**src/rtl/mem_port_arbiter.sv**
```systemverilog
// Arbitrates one single-port memory among loader, data and fetch masters.
// Fixed priority with a fetch anti-starvation promotion; one transaction in flight.
module mem_port_arbiter #(
  parameter int AW       = 32,
  parameter int MEM_LAT  = 2,
  parameter int MAX_WAIT = 8
) (
  input  logic            cpu_clk,
  input  logic            reset,
  input  logic [2:0]      m_valid,
  output logic [2:0]      m_ready,
  input  logic [2:0]      m_we,
  input  logic [3*AW-1:0] m_addr,
  input  logic [95:0]     m_wdata,
  input  logic [11:0]     m_be,
  output logic [2:0]      m_rsp_valid,
  output logic [31:0]     m_rsp_rdata,
  output logic            mem_en,
  output logic            mem_we,
  output logic [AW-1:0]   mem_addr,
  output logic [31:0]     mem_wdata,
  output logic [3:0]      mem_be,
  input  logic [31:0]     mem_rdata,
  output logic            busy,
  output logic [1:0]      grant_id
);

  typedef enum logic [1:0] {IDLE, ISSUE, WAIT, RESP} state_t;

  localparam int CW = (MEM_LAT > 1) ? $clog2(MEM_LAT) : 1;
  localparam int FW = $clog2(MAX_WAIT + 1);
  localparam logic [CW-1:0] WAIT_LAST = CW'((MEM_LAT > 1) ? (MEM_LAT - 2) : 0);
  localparam logic [FW-1:0] FW_MAX    = FW'(MAX_WAIT);

  state_t        state, state_next;
  logic [1:0]    grant;
  logic [CW-1:0] wait_cnt;
  logic [FW-1:0] fetch_wait;
  logic [1:0]    win;
  logic          win_valid;
  logic          accept;

  // Fetch jumps ahead of data once it has been refused MAX_WAIT cycles in a row
  always_comb begin
    win_valid = 1'b0;
    win       = 2'd0;
    if (m_valid[0]) begin
      win_valid = 1'b1;
      win       = 2'd0;
    end else if (m_valid[2] && (fetch_wait == FW_MAX)) begin
      win_valid = 1'b1;
      win       = 2'd2;
    end else if (m_valid[1]) begin
      win_valid = 1'b1;
      win       = 2'd1;
    end else if (m_valid[2]) begin
      win_valid = 1'b1;
      win       = 2'd2;
    end
  end

  // Gated by reset so no master sees an acceptance while reset is held
  assign accept  = (state == IDLE) && reset && win_valid;
  assign m_ready = accept ? (3'b001 << win) : 3'b000;

  always_ff @(posedge cpu_clk or negedge reset) begin
    if (!reset) state <= IDLE;
    else        state <= state_next;
  end

  always_comb begin
    state_next = state;
    case (state)
      IDLE:    if (accept) state_next = ISSUE;
      ISSUE:   state_next = (MEM_LAT == 1) ? RESP : WAIT;
      WAIT:    if (wait_cnt == WAIT_LAST) state_next = RESP;
      RESP:    state_next = IDLE;
      default: state_next = IDLE;
    endcase
  end

  assign busy        = (state != IDLE);
  assign grant_id    = busy ? grant : 2'd3;
  assign m_rsp_valid = (state == RESP) ? (3'b001 << grant) : 3'b000;
  assign m_rsp_rdata = ((state == RESP) && !mem_we) ? mem_rdata : 32'd0;

  // The memory bus registers double as the latched request; they hold after ISSUE
  always_ff @(posedge cpu_clk or negedge reset) begin
    if (!reset) begin
      grant      <= 2'd0;
      wait_cnt   <= '0;
      fetch_wait <= '0;
      mem_en     <= 1'b0;
      mem_we     <= 1'b0;
      mem_addr   <= '0;
      mem_wdata  <= 32'd0;
      mem_be     <= 4'd0;
    end else begin
      mem_en <= accept;
      if (accept) begin
        grant     <= win;
        mem_we    <= m_we[win];
        mem_addr  <= m_addr[int'(win)*AW +: AW];
        mem_wdata <= m_wdata[int'(win)*32 +: 32];
        mem_be    <= m_be[int'(win)*4 +: 4];
      end
      if (state == ISSUE)     wait_cnt <= '0;
      else if (state == WAIT) wait_cnt <= wait_cnt + 1'b1;
      if (!m_valid[2] || m_ready[2])   fetch_wait <= '0;
      else if (fetch_wait != FW_MAX)   fetch_wait <= fetch_wait + 1'b1;
    end
  end

endmodule

```
**config.mk**
```make
export PLATFORM = ihp-sg13g2
export DESIGN_NAME = mem_port_arbiter
export DESIGN_NICKNAME = d
export VERILOG_FILES = /design/src/rtl/mem_port_arbiter.sv
export SDC_FILE = /design/constraint.sdc
export NUM_CORES = 1
export LEC_CHECK = 0
export BUFFER_PORTS_ARGS = -buffer_cell sg13g2_buf_4
export CAP_MARGIN = 0
export CELL_PAD_IN_SITES_DETAIL_PLACEMENT = 0
export CELL_PAD_IN_SITES_GLOBAL_PLACEMENT = 1
export CORE_UTILIZATION = 29
export CTS_CLUSTER_DIAMETER = 120
export DETAILED_ROUTE_END_ITERATION = 10
export PLACE_DENSITY_LB_ADDON = 0.1
export REMOVE_ABC_BUFFERS = 1
export SYNTH_ARGS = -nofsm -noshare
export SYNTH_HDL_FRONTEND = slang
export SYNTH_SLANG_ARGS = --single-unit
```
**constraint.sdc**
```tcl
create_clock -name cpu_clk -period 1.05 [get_ports cpu_clk]
set_input_delay 0.105 -clock cpu_clk [delete_from_list [all_inputs] [get_ports cpu_clk]]
set_output_delay 0.105 -clock cpu_clk [all_outputs]
set_load 0.03 [all_outputs]
```
## Word-level counts from Yosys, hierarchy flattened

Index checks and enable logic that the tools add are counted.
Widths: inputs -> output; s select.

- Bits of input ports: 244
- Register bits: 79
- Logic and storage cells: 57

- Eq/ne operators: 7
- Reductions and logical operators: 12
- Shift-type cells: 5
- Mux-type cells: 21
- $lt $le $gt $ge: 1
- $add $sub $neg: 2

Operators by type and width:

| operator | count |
|---|---|
| $shiftx 96x8->32 | 2 |
| $mux 32 | 1 |
| $mux 2 | 7 |
| $shiftx 12x5->4 | 1 |
| $mux 4 | 2 |
| $pmux 2 s4 | 1 |
| $mux 1 | 7 |
| $mux 3 | 2 |
| $reduce_bool 2->1 | 3 |
| $shl 1x2->3 const A | 2 |
| $add 4x1->4 const B | 1 |
| $eq 2x2->1 const B | 2 |
| $eq 4x4->1 const B | 1 |
| $logic_and 1x1->1 | 4 |
| $ne 2x2->1 const B | 2 |
| $ne 4x4->1 const B | 1 |
| $lt 2x3->1 const B | 1 |
| $bmux 1 s2 | 1 |
| $eq 2x1->1 const B | 1 |
| $logic_not 1->1 | 2 |
| $logic_not 2->1 | 1 |
| $reduce_and 2->1 | 1 |
| $add 1x1->1 const B | 1 |
| $logic_or 1x1->1 | 1 |

## Longest topological paths before layout

Gate-level depths: netlist of run 1.

- Word-level depth: 8
- Depth in mapped cells: 9
- Depth with buffers taken out: 5

## Worst setup path after synthesis of run 1

Ideal clock, no wire load.

- Path type: register to register
- Start: register fetch_wait[3]
- End: register grant[0]
- Arrival time: 0.963 ns
- Library setup time: 0.119 ns
- Cell stages (with the launch flop): 8
- Buffers on the path: 2
- Clock period less this slack: 1.082 ns
- Setup slack: -0.032 ns
- Path through: dfrbpq_1 nor2b_1 and2_1 a21oi_1 buf_2 buf_2 and2_1 a21o_1

- Word-level cells in the longest chain between the ends: 5

Ends and longest elaborated chain:

| element | RTL line | text |
|---|---|---|
| start, declared | 38 | `logic [FW-1:0] fetch_wait;` |
| start signal, assigned | 110 | `else if (fetch_wait != FW_MAX) fetch_wait <= fetch_wait + 1'b1;` |
| $eq 4x4->1 (*) | 50 | `end else if (m_valid[2] && (fetch_wait == FW_MAX)) begin` |
| $logic_and 1x1->1 (*) | 50 |  |
| $mux 1 | 50 |  |
| $mux 1 | 47 | `if (m_valid[0]) begin` |
| $logic_and 1x1->1 | 63 | `assign accept = (state == IDLE) && reset && win_valid;` |
| end signal, assigned | 101 | `grant <= win;` |
| end, declared | 36 | `logic [1:0] grant;` |

Mark *: on every way between the ends. The rest lies on a longest branch, timed or not.
A chain may end at the register's enable or synchronous reset.

## Final worst setup path of run 1

- Start: register fetch_wait[3]
- End: output port m_ready[1]

- Word-level cells in the longest chain between the ends: 6

Ends and longest elaborated chain:

| element | RTL line | text |
|---|---|---|
| $eq 4x4->1 (*) | 50 |  |
| $logic_and 1x1->1 (*) | 50 |  |
| $mux 2 / $mux 1 (equally long branches) | 50 |  |
| $mux 2 / $mux 1 (equally long branches) | 47 |  |
| $shl 1x2->3 / $logic_and 1x1->1 (equally long branches) | 64, 63 |  |
| $mux 3 (*) | 64 | `assign m_ready = accept ? (3'b001 << win) : 3'b000;` |
| end, declared | 11 | `output logic [2:0] m_ready,` |

Marks and branches as above.

==> results of run 1 <==
[synthesized netlist by cell type]
master / count / area (um^2)
xnor2_1: 2 / 29.0
nor2_2: 1 / 10.9
and2_1: 35 / 318
nor3_1: 5 / 45.4
dfrbpq_1: 79 / 3870
and3_1: 1 / 12.7
nand3_1: 3 / 27.2
inv_4: 1 / 10.9
buf_4: 10 / 145
o21ai_1: 72 / 653
a21oi_1: 2 / 18.1
a22oi_1: 69 / 749
nand2b_1: 4 / 36.3
nand2_1: 5 / 36.3
nor2b_1: 1 / 9.07
buf_2: 17 / 154
nor2_1: 5 / 36.3
xor2_1: 3 / 43.5
mux2_1: 69 / 1250
or3_1: 1 / 12.7
inv_1: 142 / 773
a21o_1: 1 / 12.7
buf_1: 10 / 72.6
[worst max path at each step]
stage / startpoint / end / slack (ns)
floorplan: state[0]$_DFFE_PN0P_ / fetch_wait[1]$_DFFE_PN0P_ / -4.05
global placement: fetch_wait[1]$_DFFE_PN0P_ / mem_addr[13]$_DFFE_PN0P_ / -0.1
detailed placement: fetch_wait[3]$_DFFE_PN0P_ / mem_addr[31]$_DFFE_PN0P_ / -0.14
CTS: fetch_wait[3]$_DFFE_PN0P_ / m_ready[1] / -0.20
global route: fetch_wait[3]$_DFFE_PN0P_ / m_ready[1] / -0.28
finish: fetch_wait[3]$_DFFE_PN0P_ / m_ready[1] / -0.18
[flip-flops by register name, summed over array words and instances, names as in the netlist]
name	flops
mem_addr	32
mem_wdata	32
fetch_wait	4
mem_be	4
grant	2
state	2
mem_en	1
mem_we	1
wait_cnt	1
[routing by layer]
layer | vias up | routed length, um
Metal1 | 2810 | -
Metal2 | 2427 | 17400
Metal3 | 54 | 14000
Metal4 | 0 | 581
Metal5 | - | 0
[layout make-up]
cell class | instances | share of cell area (%)
Sequential cell | 79 | 22.7
Inverter | 143 | 4.60
Clock buffer | 17 | 4.38
Multi-Input combinational cell | 279 | 19.8
Clock inverter | 1 | 0.0318
Timing Repair Buffer | 513 | 48.5
[stage by stage]
step | hold WS [ns] | std cells | worst slack, ns | power, uW | setup TNS (ns)
2_1_floorplan | 0.202 | 501 | -4.05 | 9270 | -311.70
3_3_place_gp | 0.298 | 951 | -0.0974 | 12700 | -4.45
3_5_place_dp | 0.304 | 951 | -0.141 | 12800 | -6.82
4_1_cts | 0.000577 | 1027 | -0.196 | 16900 | -12.34
5_1_grt | 0.00672 | 1032 | -0.285 | 17700 | -20.98
6_report | 0.0154 | 1032 | -0.184 | 17000 | -11.66
[worst min-delay path, stage by stage]
cell     delay [ns]
buf_4          0.06
a22oi_1        0.06
o21ai_1        0.05
[where the power goes]
| group | internal (uW) | total (uW) | switching, uW |
|---|---|---|---|
| clock network | 2280 | 3260 | 977 |
| logic | 3900 | 7300 | 3400 |
| registers | 5910 | 6430 | 521 |
[cells by family (layout without fill, tap and decap cells)]
| logic type | Yosys count | count (layout) |
|---|---|---|
| compound gates | 144 | 144 |
| xor+xnor | 5 | 5 |
| buf+inv | 180 | 674 |
| flops | 79 | 79 |
| mux | 69 | 69 |
| simple gates | 61 | 61 |
[what timing repair did]
| action | 4_1_cts | 5_1_grt |
|---|---|---|
| pin swaps | 47 | 12 |
| endpoints found under the hold margin | 41 | 0 |
| setup buffers | 19 | 10 |
| hold buffers | 41 | 0 |
| setup endpoints to repair | 107 | 113 |
| gates resized for setup | 93 | 37 |
==> results, run 1 <==
- The final count of negative-setup-slack endpoints is 104.
- The clock latency on the worst-skew pair is 0.30 ns.
- The clock tree from TritonCTS is done.
- Entering global routing, the biggest net connects 17 pins.
- Setup repair after global routing could not meet its margin everywhere.
- The number of buffer and inverter stages on the critical path is 3.
- The worst pin sits at a relative slew slack of 90.1%.
- The placement-stage cell area is 0.0145 mm^2.
- The achievable frequency is 0.811 GHz.
- After global routing, the most crowded layer is Metal2.
- Summing the areas of all compound-gate instances in the mapped netlist gives 17.2% of the synthesized area.
- The core box area is 0.0281 mm^2.
- The final critical path takes up 117% of the cycle.
- The height of the chip is 204 um.
- The arrival time at the worst endpoint is 1.13 ns.
- The number of buffers added on ports is 354.
- The checks that failed: max-fanout violations, negative setup slack.
- The number of different library cells in the post-synthesis netlist is 23.
- For hold timing, the worst endpoint is mem_wdata[13]$_DFFE_PN0P_.
- Of the synthesized area, sequential elements account for 46.5%.
- The category of the most critical setup path is flop to output pin.
- The area of all placed cells without fillers is 0.0171 mm^2.
- The max-slew violation count is 0.
- The critical hold path startpoint is m_wdata[77].
- The well tap count is 0.
- The number of antenna violations at the first check in global routing is 0.
- Using the TritonRoute via totals, the vias-per-cell ratio works out to 5.13.
- The number of placement rows is 44.
- Global routing used 10.2% of the available tracks across all layers.
- The maximum clock insertion buffer count is 2.
- On the critical path the largest part of the delay comes from simple AND/OR/NAND/NOR gates.
- The first global-routing pass estimated 46.8 mm of wire.
- The DRC violation count after routing is 0.
- The global routing usage on Metal3 is 16.0%.
- The power density normalized to cell area is 994 mW/mm^2.
- The multi-input combinational cell area is 0.00339 mm^2.
- The clock-pin slew on the worst setup and hold paths is 0.03 ns.
- The tree is rooted in a buf_8.
- The number of max-fanout violations in the final report is 1.
- The largest individual stage delay along the critical path comes from the cell dfrbpq_1.
- The transition time at the pin with the least slew margin is 0.247 ns.
- Counting the buffers created by CTS gives 17.
- The commonest non-fill, non-tap cell in the layout is buf_4.
- The basic-gate share of the synthesized area counting and, or, nand and nor cells is 6.54%.
- For this run, the number of Yosys warnings is 1.
- In this run, synthesis produced a sequential element count of 79.
- Global routing finished with a remaining overflow of 0.
- The cell area after synthesis is 0.00833 mm^2.
- The count of endpoints failing hold in the final timing report was 0.
- The final clock skew is 0.00661 ns.
- The critical path crosses 7 cells after its start point.
- CTS built an H-tree with a depth of 4.
- The number of diodes is 0.
- The largest family of logic cells by synthesized area is compound AO/OA/AOI/OAI gates.
- The critical-path maximum fanout is 2.
- The number of primary I/O pins is 355.
- In the final design database the tool counted 1277 nets.
- Summing over every cut layer, the via total after detailed routing is 5291.
- The wire length per cell is 31.0 um.
- After layout, the minimum clock period comes to 1.23 ns.
- The number of inserted filler cells in the final layout is 1492.
- The depth of the most critical reg-to-reg path is 9.
- Compared with the post-synthesis result, the final layout area differs by 105%.
- A synthesized cell averages 15.5 um^2.
- For this run, the detailed router's first-pass iteration total came to 4.
- Across the run, the number of max-cap violations was 0.
- The Metal4 track demand over resource in global routing is 0.490%.
- The horizontal extent of the die is 204 um.
- The tightest min-delay check is of the input port to flop type.
- The endpoint identified for the worst register-to-register timing path is mem_addr[28]$_DFFE_PN0P_.
- The run finished, with violations left.
- Counting every sink on the clock net gives 79.
- The portion of synthesized area spent on multiplexers is 15.0%.
- After layout, the worst setup slack is -0.184 ns.
- The die covers 0.0418 mm^2.
- The depth of the worst hold-timing path is 3.
- In the final layout, the share of cells above drive strength 1 is 45.3%.
- The signal on the critical path passes through nor2b_2 > and2_2 > a21oi_2 > buf_8 > buf_16 > and2_2 > buf_8.
- For this run, the slowest stage of the critical path takes 0.18 ns.
- The starting density of the core is 29.6%.
- The top cell types in the final layout, fill and taps aside, are buf_4, inv_1, dfrbpq_1, buf_8, o21ai_1.
- The worst-case IR drop observed on VDD is 0.0231 V.
- For this run, global-route usage on Metal2 was measured as 25.2%.
- In this run the register-to-register setup slack is -0.15 ns.
- The origin of the critical flop-to-flop path is fetch_wait[3]$_DFFE_PN0P_.
- The post-detailed-placement half-perimeter wirelength is 26.7 mm.
- The final cell utilization of the core is 60.8%.
- The kind of start point of the critical path is a flop.
- The via count of the first global-routing pass is 6040.
- Registers take 0.00387 mm^2.
- The number of DRC markers after the initial detailed-route iteration is 195.
- After technology mapping, the gate count stands at 538.
- At the end of routability-driven placement, the weighted congestion stood at 0.620.
- The worst setup path is captured at an output pin.
- The total wirelength of the detailed-routed design is 32.0 mm.
- The required time at the worst-slack endpoint is 0.94 ns.
- The xor and xnor area share after synthesis is 0.872%.
- The leakage power of the design is 0.892 uW.
- The count of nets left with antenna violations once routing finished came out at 0.
Power figures use the tool's default switching activity.
==> run 2: changes to the inputs <==
- SKIP_CTS_REPAIR_TIMING: default -> 1
==> run 2 against run 1 <==
Effect of this change: the run still ends with max-fanout violations, negative setup slack unresolved; register-to-register slack got worse by 0.02 ns; first-iteration DRC count stayed put; core utilization is 1.3 points lower; sequential power hardly changed; worst setup slack got worse by 0.018 ns; clock-buffer cell count stayed put; non-clock buffer count fell by 11; clock power about the same; largest cell class unchanged; sequential share of layout area is 0.51 points higher; clock skew hardly changed; flip-flop and latch count unchanged; worst hold slack lost 0.0048 ns.
==> results, run 2 (synthesis gave the netlist of run 1 again) <==
- The flow ran to the end, but the final reports show violations.
- The final reports fail on max-fanout violations, negative setup slack.
- The category of the most critical setup path is flop to output pin.
- The final count of negative-setup-slack endpoints is 107 (+2.9%).
- The area growth from synthesis to final layout is 101%.
- The number of antenna violations at the first check in global routing was 0 (unchanged).
- The via count of the first global-routing pass was 5769 (-4.5%).
- The fraction of layout cells with a size suffix above 1 is 44.4% (-0.98 points).
- The well tap count came to 0 (unchanged).
- The total number of clock tree sinks is 79 (unchanged).
- The worst-case hold slack is 0.0106 ns (-0.00481 ns).
- The wire length per cell is 31.0 um (-0.25%).
- The total routing resource utilization after global routing is 9.67% (-0.50 points).
- STA classifies the critical path endpoint as an output pin.
- The number of DRC markers after the initial detailed-route iteration was 195 (unchanged).
- The total wirelength of the detailed-routed design is 31.6 mm (-1.3%).
- The number of buffers added on ports was 354 (unchanged).
- The number of placed cells counting well taps is 951 (unchanged).
- The global-route wire length before repair is 44.3 mm (-5.3%).
- The minimum setup slack in the final design is -0.202 ns (-0.0179 ns).
- The number of max-fanout violations in the final report is 1 (unchanged).
- The final critical path time including I/O delays and setup is 1.25 ns (+0.0179 ns).
- The worst slew margin relative to its limit is 90.3% (+0.16 points).
- The achievable frequency is 0.799 GHz (-1.4%).
- The clock tree from TritonCTS is done.
- The overall power is 16800 uW (-1.1%).
- The number of primary I/O pins is 355 (unchanged).
- The first-pass iteration count of the detailed router was 4 (unchanged).
- The largest registers in the layout are mem_addr x32, mem_wdata x32.
- The DRC violation count after routing came to 0 (unchanged).
- The routed via count is 5250 (-0.77%).
- The count of endpoints failing hold in the final timing report came to 0 (unchanged).
- The net count reported at finish is 1266 (-0.86%).
- Setup repair after global routing could not meet its margin everywhere.
- The number of diodes is 0 (unchanged).
- The max-slew violation count was 0 (unchanged).
- The final non-filler cell total is 1021 (-1.1%).
- The starting density of the core is 29.6% (unchanged).
- The maximum level of the CTS H-tree is 4 (unchanged).
- The leakage power of the design is 0.905 uW (+1.4%).
- The area of all placed cells without fillers is 0.0167 mm^2 (-2.2%).
- The library cell used as clock root buffer is buf_8.
- The total congestion overflow after global routing is 0 (unchanged).
- The average via count per standard cell is 5.14 (+0.29%).
- The critical-path maximum fanout is 6 (+4).
- STA classifies the critical path startpoint as a flop.
- The post-place setup slack came to -0.141 ns (unchanged).
- The height of the chip is 204 um (unchanged).
- The maximum clock insertion buffer count is 2 (unchanged).
- The max capacitance violation total is 0 (unchanged).
- The die area is 0.0418 mm^2 (unchanged).
- The number of inserted filler cells in the final layout was 1514 (+1.5%).
- The number of placement rows is 44 (unchanged).
- The commonest non-fill, non-tap cell in the layout is buf_4.
- The arrival time at the worst endpoint was 1.15 ns (+0.02 ns).
- The top cell types in the final layout, fill and taps aside, are buf_4, inv_1, dfrbpq_1, o21ai_1, buf_8.
- The clock latency on the worst-skew pair was 0.30 ns (about the same).
- The final cycle utilization of the critical path is 119% (+1.7 points).
- The final weighted congestion in routability-driven placement is 0.620 (unchanged).
- The core box area is 0.0281 mm^2 (unchanged).
- The transition time at the pin with the least slew margin came to 0.243 ns (-0.00401 ns).
- The type of the tightest min-delay check is input port to flop.
- The clock-pin slew on the worst setup and hold paths is 0.03 ns (about the same).
- The number of CTS-inserted buffers came to 17 (unchanged).
- The horizontal extent of the die was 204 um (unchanged).
- The worst ir drop on vdd was 0.0220 V (-5.1%).
- The final clock skew was 0.00628 ns (-0.000330 ns).
- The power density normalized to cell area is 1000 mW/mm^2 (+1.1%).
- The placement-stage cell area is 0.0145 mm^2 (unchanged).
- The largest net degree at the start of global routing came to 17 (unchanged).
- The residual antenna-violating net count after detailed routing is 0 (unchanged).
- The required time at the worst-slack endpoint is 0.94 ns (about the same).
- The post-detailed-placement half-perimeter wirelength came to 26.7 mm (unchanged).
[run 2: cell count changes in the layout (fill, tap and decap cells not counted), moves of 2 or more]
cell / delta
and2_1: +6
and2_2: -6
buf_1: +8
buf_16: -3
buf_2: -5
buf_4: +6
buf_8: -5
dlygate4sd3_1: -12
nand2_1: +2
nand2_2: -2
[run 2: report_power, final]
group	switching, uW	internal (uW)
combinational	3360	3750
clock	979	2280
sequential	520	5910
total	4860	11900
[run 2: layout make-up]
type	instances	area [um^2]	area share, %
Clock buffer	17	749	4.48
Clock inverter	1	5.44	0.0325
Multi-Input combinational cell	279	3370	20.1
Sequential cell	79	3880	23.2
Timing Repair Buffer	502	7950	47.5
Inverter	143	784	4.69
[run 2: stage by stage]
step	utilization, %	TNS (ns)
floorplan	-	-311.70
detailed placement	51.5	-6.82
CTS	54.2	-19.64
finish	59.5	-12.94
global placement	51.5	-4.45
global route	59.5	-22.89
[run 2: worst max-delay path, cell delays in order (launching register included)]
cell,delay [ns]
dfrbpq_2,0.19
nor2_2,0.07
nand3_1,0.14
nor3_2,0.15
buf_2,0.13
buf_8,0.09
buf_16,0.07
[run 2: path summary, 6_finish.rpt]
kind	cells past startpoint	endpoint	slack, ns	startpoint
worst max-delay path	6	m_ready[2]	-0.20	state[0]$_DFFE_PN0P_
worst min-delay path	3	mem_wdata[20]$_DFFE_PN0P_	0.01	m_wdata[84]
worst max register to register	8	mem_wdata[10]$_DFFE_PN0P_	-0.17	fetch_wait[3]$_DFFE_PN0P_
worst min register to register	2	mem_addr[0]$_DFFE_PN0P_	0.33	mem_addr[0]$_DFFE_PN0P_
max in group asynchronous	4	mem_addr[28]$_DFFE_PN0P_	0.34	reset
min in group asynchronous	3	mem_wdata[11]$_DFFE_PN0P_	0.25	reset
[run 2: metal layers]
| layer | GRT usage, % | vias to the layer above | routed length [um] |
|---|---|---|---|
| Metal5 | 0 | - | 21 |
| Metal3 | 15.9 | 70 | 14000 |
| Metal2 | 23.3 | 2392 | 17000 |
| Metal4 | 0.362 | 2 | 636 |
| Metal1 | - | 2786 | - |
==> run 3: changes to the inputs <==
- REMOVE_ABC_BUFFERS: 1 -> default
==> run 3 against run 2 <==
Effect of this change: critical path depth stayed put; sequential power hardly changed; the run still ends with max-fanout violations, negative setup slack unresolved; via count is 5.9% lower; power is 0.86% lower; critical endpoint unchanged.
==> results, run 3 (synthesis gave the netlist of run 1 again) <==
- The via count of the first global-routing pass is 5567 (-3.5%).
- The max capacitance violation total was 0 (unchanged).
- The maximum cell stage delay along the critical path is 0.19 ns (about the same).
- The category of the most critical setup path is flop to output pin.
- The transition time at the pin with the least slew margin is 0.240 ns (-0.00337 ns).
- The number of buffers added on ports is 354 (unchanged).
- The overall power came to 16700 uW (-0.86%).
- The critical path's top delay family is simple AND/OR/NAND/NOR gates.
- The number of CTS-inserted buffers is 17 (unchanged).
- The worst slew margin relative to its limit was 90.4% (+0.13 points).
- The net count after synthesis is 782.
- The global-route wire length before repair is 42.5 mm (-4.0%).
- The register-to-register setup slack is -0.13 ns (+0.04 ns).
- The number of placement rows is 44 (unchanged).
- The die area was 0.0418 mm^2 (unchanged).
- The commonest non-fill, non-tap cell in the layout is buf_4.
- The horizontal extent of the die is 204 um (unchanged).
- The sum of negative setup slack is -10.84 ns (+2.10 ns).
- The clock latency on the worst-skew pair is 0.29 ns (about the same).
- The fraction of layout cells with a size suffix above 1 came to 45.4% (+1.1 points).
- The critical-path maximum fanout came to 5 (-1).
- The area growth from synthesis to final layout is 96.5%.
- The type of the tightest min-delay check is input port to flop.
- STA classifies the critical path endpoint as an output pin.
- The placement-stage cell area is 0.0144 mm^2 (-0.66%).
- The arrival time at the worst endpoint is 1.13 ns (-0.02 ns).
- The power density normalized to cell area was 1020 mW/mm^2 (+1.3%).
- The final count of negative-setup-slack endpoints is 110 (+2.8%).
- The clock-pin slew on the worst setup and hold paths is 0.03 ns (about the same).
- The number of antenna violations at the first check in global routing was 0 (unchanged).
- The final weighted congestion in routability-driven placement is 0.607 (-2.2%).
- The achievable frequency is 0.811 GHz (+1.5%).
- The total number of clock tree sinks came to 79 (unchanged).
- The final clock skew is 0.00304 ns (-0.00324 ns).
- The area of all placed cells without fillers was 0.0164 mm^2 (-2.1%).
- Walking the worst path, the cells encountered are nor2_2 > nand3_1 > nor3_2 > buf_8 > buf_16 > buf_16.
- The maximum level of the CTS H-tree is 4 (unchanged).
- The average via count per standard cell is 4.96 (-3.5%).
- The number of diodes is 0 (unchanged).
- The number of DRC markers after the initial detailed-route iteration is 192 (-1.5%).
- The minimum setup slack in the final design is -0.183 ns (+0.0183 ns).
- The run finished, with violations left.
- The starting density of the core is 29.6% (unchanged).
- The total congestion overflow after global routing is 0 (unchanged).
- The final cycle utilization of the critical path is 117% (-1.7 points).
- The final critical path time including I/O delays and setup is 1.23 ns (-0.0183 ns).
- Setup repair after global routing could not meet its margin everywhere.
- The routed via count is 4938 (-5.9%).
- The number of max-fanout violations in the final report was 1 (unchanged).
- The count of endpoints failing hold in the final timing report was 0 (unchanged).
- The critical path's slowest cell is dfrbpq_2.
- The core box area is 0.0281 mm^2 (unchanged).
- The number of inserted filler cells in the final layout was 1485 (-1.9%).
- The residual antenna-violating net count after detailed routing is 0 (unchanged).
- The leakage power of the design is 0.929 uW (+2.7%).
- The post-detailed-placement half-perimeter wirelength is 25.7 mm (-3.7%).
- The maximum clock insertion buffer count came to 2 (unchanged).
- The number of primary I/O pins is 355 (unchanged).
- The total wirelength of the detailed-routed design is 30.1 mm (-4.7%).
- The library cell used as clock root buffer is buf_8.
- The wire length per cell came to 30.3 um (-2.2%).
- The required time at the worst-slack endpoint was 0.94 ns (about the same).
- The post-place setup slack is -0.147 ns (-0.00614 ns).
- The max-slew violation count is 0 (unchanged).
- The height of the chip is 204 um (unchanged).
- The number of buffer and inverter stages on the critical path is 3 (unchanged).
- STA classifies the critical path startpoint as a flop.
- The net count reported at finish is 1240 (-2.1%).
- The final reports fail on max-fanout violations, negative setup slack.
- The DRC violation count after routing came to 0 (unchanged).
- The largest net degree at the start of global routing is 17 (unchanged).
- In the final layout, the registers with the most flip-flops are mem_addr x32, mem_wdata x32.
- In the layout the commonest cells are buf_4, inv_1, dfrbpq_1, o21ai_1, buf_8.
- The well tap count is 0 (unchanged).
- The total routing resource utilization after global routing is 9.25% (-0.42 points).
- The first-pass iteration count of the detailed router came to 4 (unchanged).
- The clock tree from TritonCTS is done.
- The worst ir drop on vdd is 0.00934 V (-57%).
- The cell that appears most often on the critical path is buf_16.
- The final cell utilization of the core was 58.3% (-1.3 points).
## run 3: worst min-delay path: cells and delay by family
kind                   cells  cell delay, ns
AO/OA/AOI/OAI              2            0.10
buffers and inverters      1            0.06
## run 3: final timing paths
path / endpoint / cells after the start / from
setup / recovery: m_ready[2] / 6 / state[1]$_DFFE_PN0P_
hold / removal: mem_addr[7]$_DFFE_PN0P_ / 3 / m_addr[71]
setup reg to reg: mem_wdata[0]$_DFFE_PN0P_ / 8 / state[1]$_DFFE_PN0P_
hold reg to reg: wait_cnt$_DFFE_PN0P_ / 2 / wait_cnt$_DFFE_PN0P_
max in group asynchronous: mem_addr[11]$_DFFE_PN0P_ / 4 / reset
min in group asynchronous: mem_wdata[8]$_DFFE_PN0P_ / 2 / reset
## run 3: layout make-up
cell class	instances	area [um^2]	share of cell area, %
multi-input cells	279	3380	20.6
repair buffers	476	7580	46.3
clock inverters	1	5.44	0.0332
flip-flops and latches	79	3870	23.7
inverters	143	784	4.79
clock buffers	17	749	4.58
## run 3: routing by layer
layer / track usage, % / up-vias / wire, um
Metal1: - / 2736 / -
Metal2: 22.2 / 2173 / 16300
Metal3: 15.4 / 29 / 13600
Metal5: 0 / - / 0
Metal4: 0.149 / 0 / 162
## run 3: power breakdown
part | internal, uW | switching [uW]
combinational | 3660 | 3330
clock | 2280 | 977
sequential | 5910 | 505
total | 11800 | 4810
## run 3: metrics by stage
stage,hold WS [ns],instances
after floorplan,0.202,538
after global placement,0.299,950
after detailed placement,0.303,950
after CTS,-0.0254,968
after global routing,0.000534,995
final,0.00569,995
